$ cat src/rtl/simple_memory_controller_pkg.sv
// Shared definitions for the host-to-memory read bridge: FSM encoding,
// status register bit positions and the default bus width.
package simple_memory_controller_pkg;

    localparam int DEFAULT_SIZE = 16;

    typedef enum logic {
        IDLE = 1'b0,
        REQ  = 1'b1
    } state_t;

    localparam int BUSY_BIT  = 0;
    localparam int VALID_BIT = 1;
    localparam int INTR_BIT  = 2;

endpackage

$ cat src/rtl/simple_memory_controller.sv
// Host register interface bridged to a single-port memory: a host read edge
// launches one memory read, the returned word is held in a data register.
module simple_memory_controller
    import simple_memory_controller_pkg::*;
#(
    parameter int size = DEFAULT_SIZE
) (
    input  logic            clk,
    input  logic            rst,
    input  logic            cs,
    input  logic            read,
    input  logic            sreg,
    input  logic            dreg,
    input  logic            mem_ready,
    input  logic [size-1:0] mem_data_bus,
    input  logic [size-1:0] host_addr_bus,
    output logic [size-1:0] host_data_bus,
    output logic [size-1:0] mem_addr_bus,
    output logic            intr,
    output logic            mem_cs,
    output logic            mem_read
);

    state_t          state_q, state_d;
    logic [size-1:0] addr_q, addr_d;
    logic [size-1:0] data_q, data_d;
    logic            read_q;
    logic            valid_q, valid_d;
    logic            intr_q, intr_d;
    logic            dread_q, dread_d;

    logic            busy;
    logic            start;
    logic            capture;
    logic            ack;
    logic            dread_hit;
    logic [size-1:0] status;

    assign busy      = (state_q == REQ);
    // Only a fresh read edge with no register selected is a memory request.
    assign start     = read && !read_q && !sreg && !dreg && (state_q == IDLE);
    assign capture   = busy && mem_ready;
    assign ack       = cs && dread_q;
    assign dread_hit = read && dreg && !sreg && valid_q;

    always_ff @(posedge clk or negedge rst) begin
        if (!rst) begin
            state_q <= IDLE;
            addr_q  <= '0;
            data_q  <= '0;
            read_q  <= 1'b0;
            valid_q <= 1'b0;
            intr_q  <= 1'b0;
            dread_q <= 1'b0;
        end else begin
            state_q <= state_d;
            addr_q  <= addr_d;
            data_q  <= data_d;
            read_q  <= read;
            valid_q <= valid_d;
            intr_q  <= intr_d;
            dread_q <= dread_d;
        end
    end

    always_comb begin
        state_d = state_q;
        addr_d  = addr_q;
        data_d  = data_q;
        valid_d = valid_q;
        intr_d  = intr_q;
        dread_d = dread_q;

        case (state_q)
            IDLE: begin
                if (start) begin
                    state_d = REQ;
                    addr_d  = host_addr_bus;
                end
            end
            REQ: begin
                if (mem_ready) begin
                    state_d = IDLE;
                    data_d  = mem_data_bus;
                end
            end
            default: state_d = IDLE;
        endcase

        if (ack) begin
            valid_d = 1'b0;
            intr_d  = 1'b0;
            dread_d = 1'b0;
        end
        if (dread_hit) begin
            dread_d = 1'b1;
        end
        // A completing transaction outranks an acknowledge on the same edge.
        if (capture) begin
            valid_d = 1'b1;
            intr_d  = 1'b1;
        end
    end

    always_comb begin
        status            = '0;
        status[BUSY_BIT]  = busy;
        status[VALID_BIT] = valid_q;
        status[INTR_BIT]  = intr_q;
    end

    always_comb begin
        host_data_bus = '0;
        if (read && sreg) begin
            host_data_bus = status;
        end else if (read && dreg) begin
            host_data_bus = data_q;
        end
    end

    assign mem_addr_bus = addr_q;
    assign intr         = intr_q;
    assign mem_cs       = busy;
    assign mem_read     = busy;

endmodule

$ cat config.mk
export PLATFORM = ihp-sg13g2
export DESIGN_NAME = simple_memory_controller
export DESIGN_NICKNAME = d
export VERILOG_FILES = /design/src/rtl/simple_memory_controller_pkg.sv /design/src/rtl/simple_memory_controller.sv
export SDC_FILE = /design/constraint.sdc
export NUM_CORES = 1
export LEC_CHECK = 0
export BUFFER_PORTS_ARGS = -buffer_cell sg13g2_buf_4
export CORE_MARGIN = 20
export CORE_UTILIZATION = 51
export DETAILED_ROUTE_END_ITERATION = 10
export GPL_TIMING_DRIVEN = 1
export PLACE_DENSITY = 0.86
export SLEW_MARGIN = 15
export SYNTH_ARGS = -nofsm -noshare
export SYNTH_HDL_FRONTEND = slang
export SYNTH_SLANG_ARGS = --single-unit
$ cat constraint.sdc
create_clock -name clk -period 2.9 [get_ports clk]
set_clock_uncertainty 0.1 [all_clocks]
set_input_delay 0 -clock clk [delete_from_list [all_inputs] [get_ports clk]]
set_output_delay 0 -clock clk [all_outputs]
set_load 0.02 [all_outputs]
== After elaboration in Yosys (flattened, before gate mapping) ==
Cells that the tools add are included.

* Logic and storage cells: 32
* Bits of input ports: 39
* Output and inout port bits: 35
* Bits in registers: 36

* Reduce and logical (&&, ||, !) cells: 17
* Bitwise logic cells: 1
* Mux-type cells: 8

{| class="wikitable"
|+ Operators with widths
! kind !! count
|-
| 16-bit two-way mux || 2
|-
| 1-bit logical AND || 10
|-
| 1-bit two-way mux || 5
|-
| 2-bit AND reduction || 2
|-
| 2-bit nonzero test || 2
|-
| 1-bit logical NOT || 3
|-
| 1-bit one-hot mux with 2 select lines || 1
|-
| 1-bit inverter || 1
|}

== Depth between registers and ports, before layout ==
Gate-level depths: netlist of run 1.

* Depth after elaboration: 7
* Gate-level depth with buffers: 5
* Depth with buffers taken out: 3

== Worst setup path after synthesis of run 1 ==
Ideal clock, no wire load.

* Path kind: register to register
* From: register state_q, in the netlist mem_cs
* To: register addr_q[10], in the netlist mem_addr_bus[10]
* Slack: 1911 ps
* Buffers on the path: 2
* Clock period less this slack: 989 ps
* Cell stages (with the launch flop): 6
* Data arrival time: 770 ps
* Setup time: 119 ps
* Required time: 2681 ps
* Cell sequence: dfrbpq_1 nor4_2 nand2_2 buf_8 buf_16 mux2_1

* Longest elaborated chain between the ends: 3

{| class="wikitable"
|+ RTL lines
! what !! line !! RTL
|-
| start, declared || simple_memory_controller.sv:24 || <nowiki>state_t state_q, state_d;</nowiki>
|-
| start signal, assigned || simple_memory_controller.sv:56 || <nowiki>state_q <= state_d;</nowiki>
|-
| 1-bit inverter (no source line) * || -- ||
|-
| 1-bit logical AND || simple_memory_controller.sv:41 || <nowiki>assign start = read && !read_q && !sreg && !dreg && (state_q == IDLE);</nowiki>
|-
| 2-bit AND reduction (no source line) * || -- ||
|-
| end signal, assigned || simple_memory_controller.sv:57 || <nowiki>addr_q <= addr_d;</nowiki>
|-
| end, declared || simple_memory_controller.sv:25 || <nowiki>logic [size-1:0] addr_q, addr_d;</nowiki>
|}

Mark *: on every way between the ends. The rest lies on a longest branch, timed or not.
A chain may end at the register's enable or synchronous reset.

== Worst setup path in the final report of run 1 ==
* From: register state_q, in the netlist mem_cs
* To: register addr_q[2], in the netlist mem_addr_bus[2]

Same word-level chain as after synthesis.

==> flow_summary.toml, run 1 <==
[status]
status = "complete, no violations"

[critical_path]
r2r_start = "mem_cs"
r2r_slack_ps = 1680
worstPathRequired_ps = 2900
rr_worst_depth = 4
critPathMaxFanout = 8
startpoint_type = "register"
worstSetupPathType = "register to register"
startpoint = "mem_cs"
cp-end-kind = "register"
cp.arrival_ps = 1220
r2r_end = "mem_addr_bus[2]"

[die]
nWellTaps = 0
die_area_sq_mm = 0.0130
boundaryPins = 74
dieHeight_um = 114
fp.dieW_um = 114
core-area_sq_mm = 0.00500
start_util_pct = 55.8
std_cell_rows = 18

[drt]
viasPerCell = 5.68
drt_wl_total_um = 8010
drtIter0Drc = 69
wire_per_inst_um = 34.5
final_antenna_net_count = 0
drc = 0
drt_pre_antenna_iters = 4
vias = 1318

[layout]
drive_gt1_share_pct = 39.2
n_fill_cell = 120
antenna_cells = 0
nets = 269
area_delta_synth_final_pct = 62.6

[cts]
clk_path_buf_depth = 2
htree_levels = 3
clockRootBuffer = "buf_4"
cts_setup_buffers = 0
clk_latency_ps = 230
cts_tree = "built"
numCtsBuffers = 9
cts.clk_slew.worst_paths_ps = 50
cts_sinks = 36

[timing]
fanout_violations = 0
worstMarginPinSlew_ps = 252
finalSetupViolCount = 0
timing.setup.tns_ps = 0
final.period_utilization_pct = 42.1
finalHoldViolations = 0
max_freq_mhz = 820
post-route-min-period_ps = 1220
slew_headroom_pct = 89.9
drv_slew = 0
rsz0062_at_grt = "no"

[logic_synthesis]
synth_flop_cell = "dfrbpq_1"
yosys.area.top_type = "dfrbpq_1"
synth_common_cells = "dfrbpq_1 (36), mux2_1 (25), and2_1 (14)"
yosysWarnings = 1
synth_nets = 146
ys_seq_area_share_pct = 63.3
ys_types = 16
yosysTopAreaCellShare_pct = 63.3
syn_inst = 107
netlist_area_sq_mm = 0.00279
syn_area_per_cell_sq_um = 26.0
yosysMostFrequentCell = "dfrbpq_1"
synth-seq-cells = 36
ys_top_cells_by_area = "dfrbpq_1 (63%), mux2_1 (16%), mux2_2 (5.0%), and2_1 (4.6%), nor2b_1 (2.0%)"

[global_routing]
grt_first_pass_wirelength_um = 12000
gr-usage-metal2_pct = 27.2
metal3_usage_pct = 11.2
grt_busiest_layer = "Metal2"
grt_max_degree = 9
track_usage_pct = 9.10
grt_antenna_before_repair = 0
use_metal4_pct = 0.151
grt_pass1_vias = 1442
grt-ovfl-total = 0

[min_path]
min_from = "dreg"
whs_path_depth = 4
hold_path_end = "mem_addr_bus[11]"
hold_path_class = "primary input to register"

[power]
totalPowerFinal_mw = 1.46
ir_drop_v = 0.00202
powerDensity_mw_per_mm2 = 321
power.leakage_nw = 87.6

[placed_design]
gp_congestion = 0.557
hpwl_um = 4940
port_buffers = 73

[job]
cap_violations = 0
[logic make-up after synthesis]
group	count (synthesis)	synth area share, %
buf+inv	8	4.75
compound gates	5	1.95
simple gates	26	8.72
flops	36	63.3
mux	32	21.3
[layer usage]
layer	wire (um)	vias up
Metal1	-	648
Metal2	4830	634
Metal3	2890	34
Metal4	282	2
Metal5	0	-
[flip-flops by register name, summed over array words and instances (netlist names)]
register      cells
data_q           16
mem_addr_bus     16
dread_q           1
intr              1
mem_cs            1
read_q            1
[report_power, final]
part,total (mW),internal (mW),switching [mW]
logic,0.317,0.195,0.122
registers,0.897,0.839,0.0580
clock network,0.243,0.118,0.125
total,1.46,1.15,0.304
[how the worst max path moves through the flow]
stage	slack, ps	cells past startpoint	to
after floorplan	1910	5	mem_addr_bus[10]
after global placement	1830	4	mem_addr_bus[5]
after detailed placement	1780	4	mem_addr_bus[5]
after CTS	1760	6	host_data_bus[10]
after global routing	1640	4	mem_addr_bus[5]
final	1680	4	mem_addr_bus[2]
[placed cells by master, fill, tap and decap left out]
cell type | Yosys | routed
dlygate4sd3_1 | 0 | 36
and2_1 | 14 | 14
buf_1 | 1 | 10
nor2b_1 | 6 | 6
buf_4 | 0 | 82
a22oi_1 | 3 | 3
mux2_2 | 7 | 7
inv_1 | 1 | 5
nand2_2 | 1 | 1
dfrbpq_1 | 36 | 36
o21ai_1 | 1 | 1
nand2_1 | 4 | 4
a21o_1 | 1 | 1
nor4_2 | 1 | 1
mux2_1 | 25 | 25
[metrics by stage]
step	cells	utilization, %	instance area (sq um)	hold slack [ps]	worst slack (ps)
final	232	90.7	4530	25.4	1680
after global routing	232	90.7	4530	15.1	1640
after CTS	232	90.7	4530	9.09	1760
after detailed placement	183	75.9	3790	15.1	1780
after global placement	183	75.9	3790	12.0	1830
after floorplan	107	-	2790	-67.8	1910
[final cells by class]
| type | instances | area (sq um) | share of cell area [%] |
|---|---|---|---|
| Timing Repair Buffer | 119 | 1720 | 38.0 |
| Clock buffer | 9 | 131 | 2.88 |
| Multi-Input combinational cell | 63 | 891 | 19.7 |
| Sequential cell | 36 | 1760 | 38.9 |
| Clock inverter | 4 | 21.8 | 0.480 |
| Inverter | 1 | 5.44 | 0.120 |
[worst max-delay path, cell delays in order (launching register included)]
cell and delay [ps]:
dfrbpq_1 250, nor4_2 190, nand2_2 140, buf_1 230
mux2_2 190
[timing repair]
action / 4_1_cts / 5_1_grt
hold endpoints to repair: 40 / 0
resized for setup: 0 / 0
hold buffers: 36 / 0
(Power assumes the default switching activity.)
==> run 2: changes to the inputs <==
--- a/config.mk
+++ b/config.mk
@@ -5,12 +5,13 @@
 export SDC_FILE = /design/constraint.sdc
 export NUM_CORES = 1
 export LEC_CHECK = 0
+export ABC_AREA = 1
 export BUFFER_PORTS_ARGS = -buffer_cell sg13g2_buf_4
 export CORE_MARGIN = 20
-export CORE_UTILIZATION = 51
+export CORE_UTILIZATION = 43
 export DETAILED_ROUTE_END_ITERATION = 10
 export GPL_TIMING_DRIVEN = 1
-export PLACE_DENSITY = 0.86
+export PLACE_DENSITY = 0.77
 export SLEW_MARGIN = 15
 export SYNTH_ARGS = -nofsm -noshare
 export SYNTH_HDL_FRONTEND = slang
==> constraint.sdc (replaced) <==
create_clock -name clk -period 1.1 [get_ports clk]
set_clock_uncertainty 0.1 [all_clocks]
set_input_delay 0 -clock clk [delete_from_list [all_inputs] [get_ports clk]]
set_output_delay 0 -clock clk [all_outputs]
set_load 0.02 [all_outputs]
==> run 2 against run 1 <==
Effect of this change:
- critical path depth unchanged
- first-iteration DRC count down 19%
- hold slack better by 23 ps
- cell count up 22%
- synthesized cell count up 37%
- utilization down 13 points
- largest cell class is now non-clock buffers
==> flow_summary.toml, run 2 <==
[placed_design]
place_area_sq_mm = 0.00393
hpwl_um = 5250
gp_congestion = 0.569
port_buffers = 73

[logic_synthesis]
synth_comb_area_leader = "simple AND/OR/NAND/NOR gates"
netlist_area_sq_mm = 0.00282
synth_compound_area_share_pct = 2.89
syn_area_per_cell_sq_um = 19.2
ys_seq_area_share_pct = 62.5
yosys.area.top_type = "dfrbpq_1"
synth_common_cells = "dfrbpq_1 (36), nand2_1 (33), nand3_1 (19)"
yosysMostFrequentCell = "dfrbpq_1"
yosysTopAreaCellShare_pct = 62.5
synth_xor_area_share_pct = 0
yosys.area_share.simple_pct = 21.8
synth_nets = 186
synth-seq-cells = 36
ys_top_cells_by_area = "dfrbpq_1 (62%), nand2_1 (8.5%), mux2_1 (8.4%), nand3_1 (6.1%), nor2b_1 (4.2%)"
ys_types = 18
synth_flop_cell = "dfrbpq_1"
syn_inst = 147
synthMuxAreaShare_pct = 8.35
yosysWarnings = 1

[critical_path]
slowest_delay_ps = 240
cp.arrival_ps = 1000
critPathMaxFanout = 8
worstSetupPathType = "register to register"
r2r_start = "mem_cs"
worstPathRequired_ps = 1100
rr_worst_depth = 4
startpoint_type = "register"
cp-end-kind = "register"
r2r_end = "mem_addr_bus[15]"
crit_path_cell_trace = "nor3_2 > buf_2 > nand3_1 > nand2_1"
cp_slowest_cell = "dfrbpq_1"
r2r_slack_ps = 100

[global_routing]
grt_first_pass_wirelength_um = 10700
grt-ovfl-total = 0
grt_pass1_vias = 1522
grt_max_degree = 9
track_usage_pct = 6.90
grt_antenna_before_repair = 0

[timing]
max_freq_mhz = 1000
finalSetupViolCount = 0
final.period_utilization_pct = 90.8
fanout_violations = 0
slew_headroom_pct = 90.5
post-route-min-period_ps = 999
drv_slew = 0
worstMarginPinSlew_ps = 237
finalHoldViolations = 0
rsz0062_at_grt = "no"
timing.setup.tns_ps = 0

[layout]
layout.cells.most_common_list = "buf_4 (82), dlygate4sd3_1 (39), dfrbpq_1 (36)"
nets = 319
area_delta_synth_final_pct = 67.4
stdcell_area_sq_mm = 0.00472
antenna_cells = 0
drive_gt1_share_pct = 31.9
final_common_cell = "buf_4"
n_fill_cell = 239

[die]
boundaryPins = 74
std_cell_rows = 20
start_util_pct = 46.3
fp.dieW_um = 121
die_area_sq_mm = 0.0146
nWellTaps = 0
core-area_sq_mm = 0.00610
dieHeight_um = 121

[cts]
clockRootBuffer = "buf_4"
cts_tree = "built"
clk_path_buf_depth = 2
numCtsBuffers = 9
cts.clk_slew.worst_paths_ps = 40
cts_sinks = 36
htree_levels = 3
clk_latency_ps = 220

[min_path]
hold_path_class = "primary input to register"
hold_path_end = "mem_addr_bus[4]"
whs_path_depth = 5
min_from = "sreg"

[drt]
viasPerCell = 4.99
drc = 0
wire_per_inst_um = 25.3
drtIter0Drc = 56
drt_pre_antenna_iters = 4
final_antenna_net_count = 0
vias = 1406
drt_wl_total_um = 7150

[power]
power.leakage_nw = 136
ir_drop_v = 0.00935
totalPowerFinal_mw = 3.69
powerDensity_mw_per_mm2 = 781

[job]
cap_violations = 0

[status]
status = "complete, no violations"
-- run 2: cell types whose count changed in the layout (fill, tap and decap cells not counted), moves of 5 or more --
| cell | before | now |
|---|---|---|
| nand3_1 | 0 | 19 |
| inv_1 | 5 | 10 |
| and2_1 | 14 | 0 |
| mux2_1 | 25 | 13 |
| mux2_2 | 7 | 0 |
| nor2b_1 | 6 | 13 |
| nand2_1 | 4 | 32 |
| buf_1 | 10 | 15 |
-- run 2: per-stage QoR --
stage	setup WS, ps	cells	hold WS (ps)	utilization [%]
finish	101	282	48.9	77.5
global route	28.3	282	47.3	77.5
detailed placement	41.6	230	7.12	64.5
floorplan	171	147	-67.8	-
global placement	121	230	6.46	64.5
CTS	33.4	282	38.2	77.4
-- run 2: routing by layer --
layer / routed length [um] / up-vias / GRT usage [%]
Metal1: - / 775 / -
Metal2: 3870 / 614 / 18.1
Metal3: 3220 / 17 / 10.5
Metal4: 60 / 0 / 0
Metal5: 0 / - / 0
-- run 2: report_power, final --
group	total (mW)	internal [mW]	switching, mW
registers	2.29	2.18	0.107
logic	0.808	0.496	0.312
clock network	0.595	0.310	0.285
-- run 2: logic make-up (layout without fill, tap and decap cells) --
| logic type | count (synthesis) | after routing |
|---|---|---|
| AOI/OAI and AO/OA | 9 | 9 |
| buffers and inverters | 15 | 150 |
| muxes | 13 | 13 |
| and+or+nand+nor | 74 | 74 |
| DFF | 36 | 36 |
-- run 2: layout make-up --
type                       count  area [sq um]  area share (%)
multi-input combinational     96           936            19.8
clock inverter                 4          21.8           0.461
inverter                       7          39.9           0.845
sequential                    36          1760            37.3
timing repair buffer         130          1830            38.8
clock buffer                   9           131            2.76
-- run 2: critical path: cells and delay by family, from the launching register on --
kind | cells | cell delay (ps)
buf+inv | 1 | 170
flops | 1 | 240
simple gates | 3 | 370
-- run 2: how the worst max path moves through the flow --
stage	from	to	slack, ps	cells past startpoint
after floorplan	mem_cs	data_q[10]	170	3
after global placement	mem_cs	data_q[14]	120	3
after detailed placement	mem_cs	data_q[9]	40	3
after CTS	mem_cs	data_q[6]	30	3
after global routing	mem_cs	mem_addr_bus[15]	30	4
final	mem_cs	mem_addr_bus[15]	100	4
-- run 2: what timing repair did --
item	in CTS	in global routing
setup buffers	0	0
gates resized for setup	0	1
setup endpoints to repair	0	9
hold buffers	39	0
endpoints found under the hold margin	41	0
==> run 3: changes to the inputs <==
--- a/config.mk
+++ b/config.mk
@@ -11,6 +11,7 @@
 export CORE_UTILIZATION = 43
 export DETAILED_ROUTE_END_ITERATION = 10
 export GPL_TIMING_DRIVEN = 1
+export HOLD_SLACK_MARGIN = 0.1
 export PLACE_DENSITY = 0.77
 export SLEW_MARGIN = 15
 export SYNTH_ARGS = -nofsm -noshare
==> run 3 against run 2 <==
Effect of this change:
- clock power about the same
- via count up 0.71%
- cell area up 0.35%
- non-clock buffer count up 1
- hold slack better by 110 ps
- critical path depth unchanged
- flip-flop and latch count unchanged
- first-iteration DRC count down 1.8%
- sequential share of layout area down 0.13 points
- critical path type unchanged
==> flow_summary.toml, run 3 (synthesis results as in run 2) <==
[cts]
numCtsBuffers = 9
cts_tree = "built"
clockRootBuffer = "buf_4"
clk_latency_ps = 220
cts_setup_buffers = 0
cts.clk_slew.worst_paths_ps = 40
htree_levels = 3
cts_sinks = 36
clk_path_buf_depth = 2

[drt]
drc = 0
viasPerCell = 5.00
vias = 1416
drt_wl_total_um = 7200
wire_per_inst_um = 25.4
drtIter0Drc = 55
final_antenna_net_count = 0
drt_pre_antenna_iters = 4

[critical_path]
r2r_start = "mem_cs"
slowest_delay_ps = 240
path_depth = 4
crit_path_cell_trace = "nor3_2 > buf_2 > nand3_1 > nand2_1"
rr_worst_depth = 4
endpoint = "mem_addr_bus[15]"
critPathBufInv = 1
worstPathRequired_ps = 1110
critPathMaxFanout = 8
cp_top_family = "simple AND/OR/NAND/NOR gates"
cp_slowest_cell = "dfrbpq_1"
cp-end-kind = "register"
startpoint_type = "register"
cp.arrival_ps = 1010
r2r_slack_ps = 90
startpoint = "mem_cs"
r2r_end = "mem_addr_bus[15]"
worstSetupPathType = "register to register"

[timing]
slew_headroom_pct = 90.6
timing.setup.tns_ps = 0
max_freq_mhz = 993
fin_worst_hold_slack_ps = 160
post-route-min-period_ps = 1010
finalSetupViolCount = 0
worstMarginPinSlew_ps = 236
finalHoldViolations = 0
final.period_utilization_pct = 91.5
rsz0062_at_grt = "no"
drv_slew = 0
fanout_violations = 0

[layout]
nets = 320
ff_latch_area_sq_mm = 0.00176
stdcell_area_sq_mm = 0.00474
n_fill_cell = 237
area_delta_synth_final_pct = 67.9
layout.cells.most_common_list = "buf_4 (82), dlygate4sd3_1 (40), dfrbpq_1 (36)"
antenna_cells = 0
multi_input_area_sq_um = 936
drive_gt1_share_pct = 31.8
final_common_cell = "buf_4"

[placed_design]
gp_congestion = 0.569
hpwl_um = 5250
port_buffers = 73
place_area_sq_mm = 0.00393

[power]
ir_drop_v = 0.00935
power.leakage_nw = 136
powerDensity_mw_per_mm2 = 779

[die]
nWellTaps = 0
start_util_pct = 46.3
boundaryPins = 74
core-area_sq_mm = 0.00610
std_cell_rows = 20
dieHeight_um = 121
fp.dieW_um = 121
die_area_sq_mm = 0.0146

[global_routing]
grt_max_degree = 9
track_usage_pct = 6.94
grt_first_pass_wirelength_um = 10700
grt_pass1_vias = 1527
grt_antenna_before_repair = 0
grt-ovfl-total = 0

[job]
cap_violations = 0

[min_path]
hold_path_class = "primary input to register"

[status]
status = "complete, no violations"
==> run 3: changes by cell type in the layout (fill, tap and decap cells not counted) <==
cell           change
dlygate4sd3_1      +1
==> run 3: worst min path at each step <==
stage / startpoint / end / cells after the start
floorplan: read / read_q / 0
global placement: read / read_q / 1
detailed placement: read / read_q / 1
CTS: read / read_q / 2
global route: read / read_q / 2
finish: read / read_q / 2
==> run 3: layout make-up <==
class	count	share of cell area [%]
Inverter	7	0.842
Sequential cell	36	37.2
Clock buffer	9	2.76
Multi-Input combinational cell	96	19.7
Timing Repair Buffer	131	39.0
Clock inverter	4	0.459
==> run 3: repair_timing <==
action,in CTS,in global routing
resized for setup,0,1
hold buffers,40,0
endpoints found under the hold margin,41,0
endpoints found under the setup margin,0,9
==> run 3: metal layers <==
metal	routed length, um	track usage [%]
Metal4	35	0
Metal2	3930	18.2
Metal3	3230	10.5
Metal5	0	0
==> run 3: where the power goes <==
| group | total [mW] | switching [mW] | internal, mW |
|---|---|---|---|
| clock | 0.596 | 0.287 | 0.310 |
| sequential | 2.29 | 0.107 | 2.18 |
| combinational | 0.811 | 0.314 | 0.498 |
| total | 3.69 | 0.707 | 2.99 |
==> run 3: per-stage QoR <==
step | total power [mW] | worst slack (ps) | std cells | util (%)
after floorplan | 2.63 | 171 | 147 | -
after global placement | 3.00 | 121 | 230 | 64.5
after detailed placement | 3.02 | 41.6 | 230 | 64.5
after CTS | 3.71 | 33.4 | 283 | 77.7
after global routing | 3.84 | 28.3 | 283 | 77.8
final | 3.69 | 93.0 | 283 | 77.8
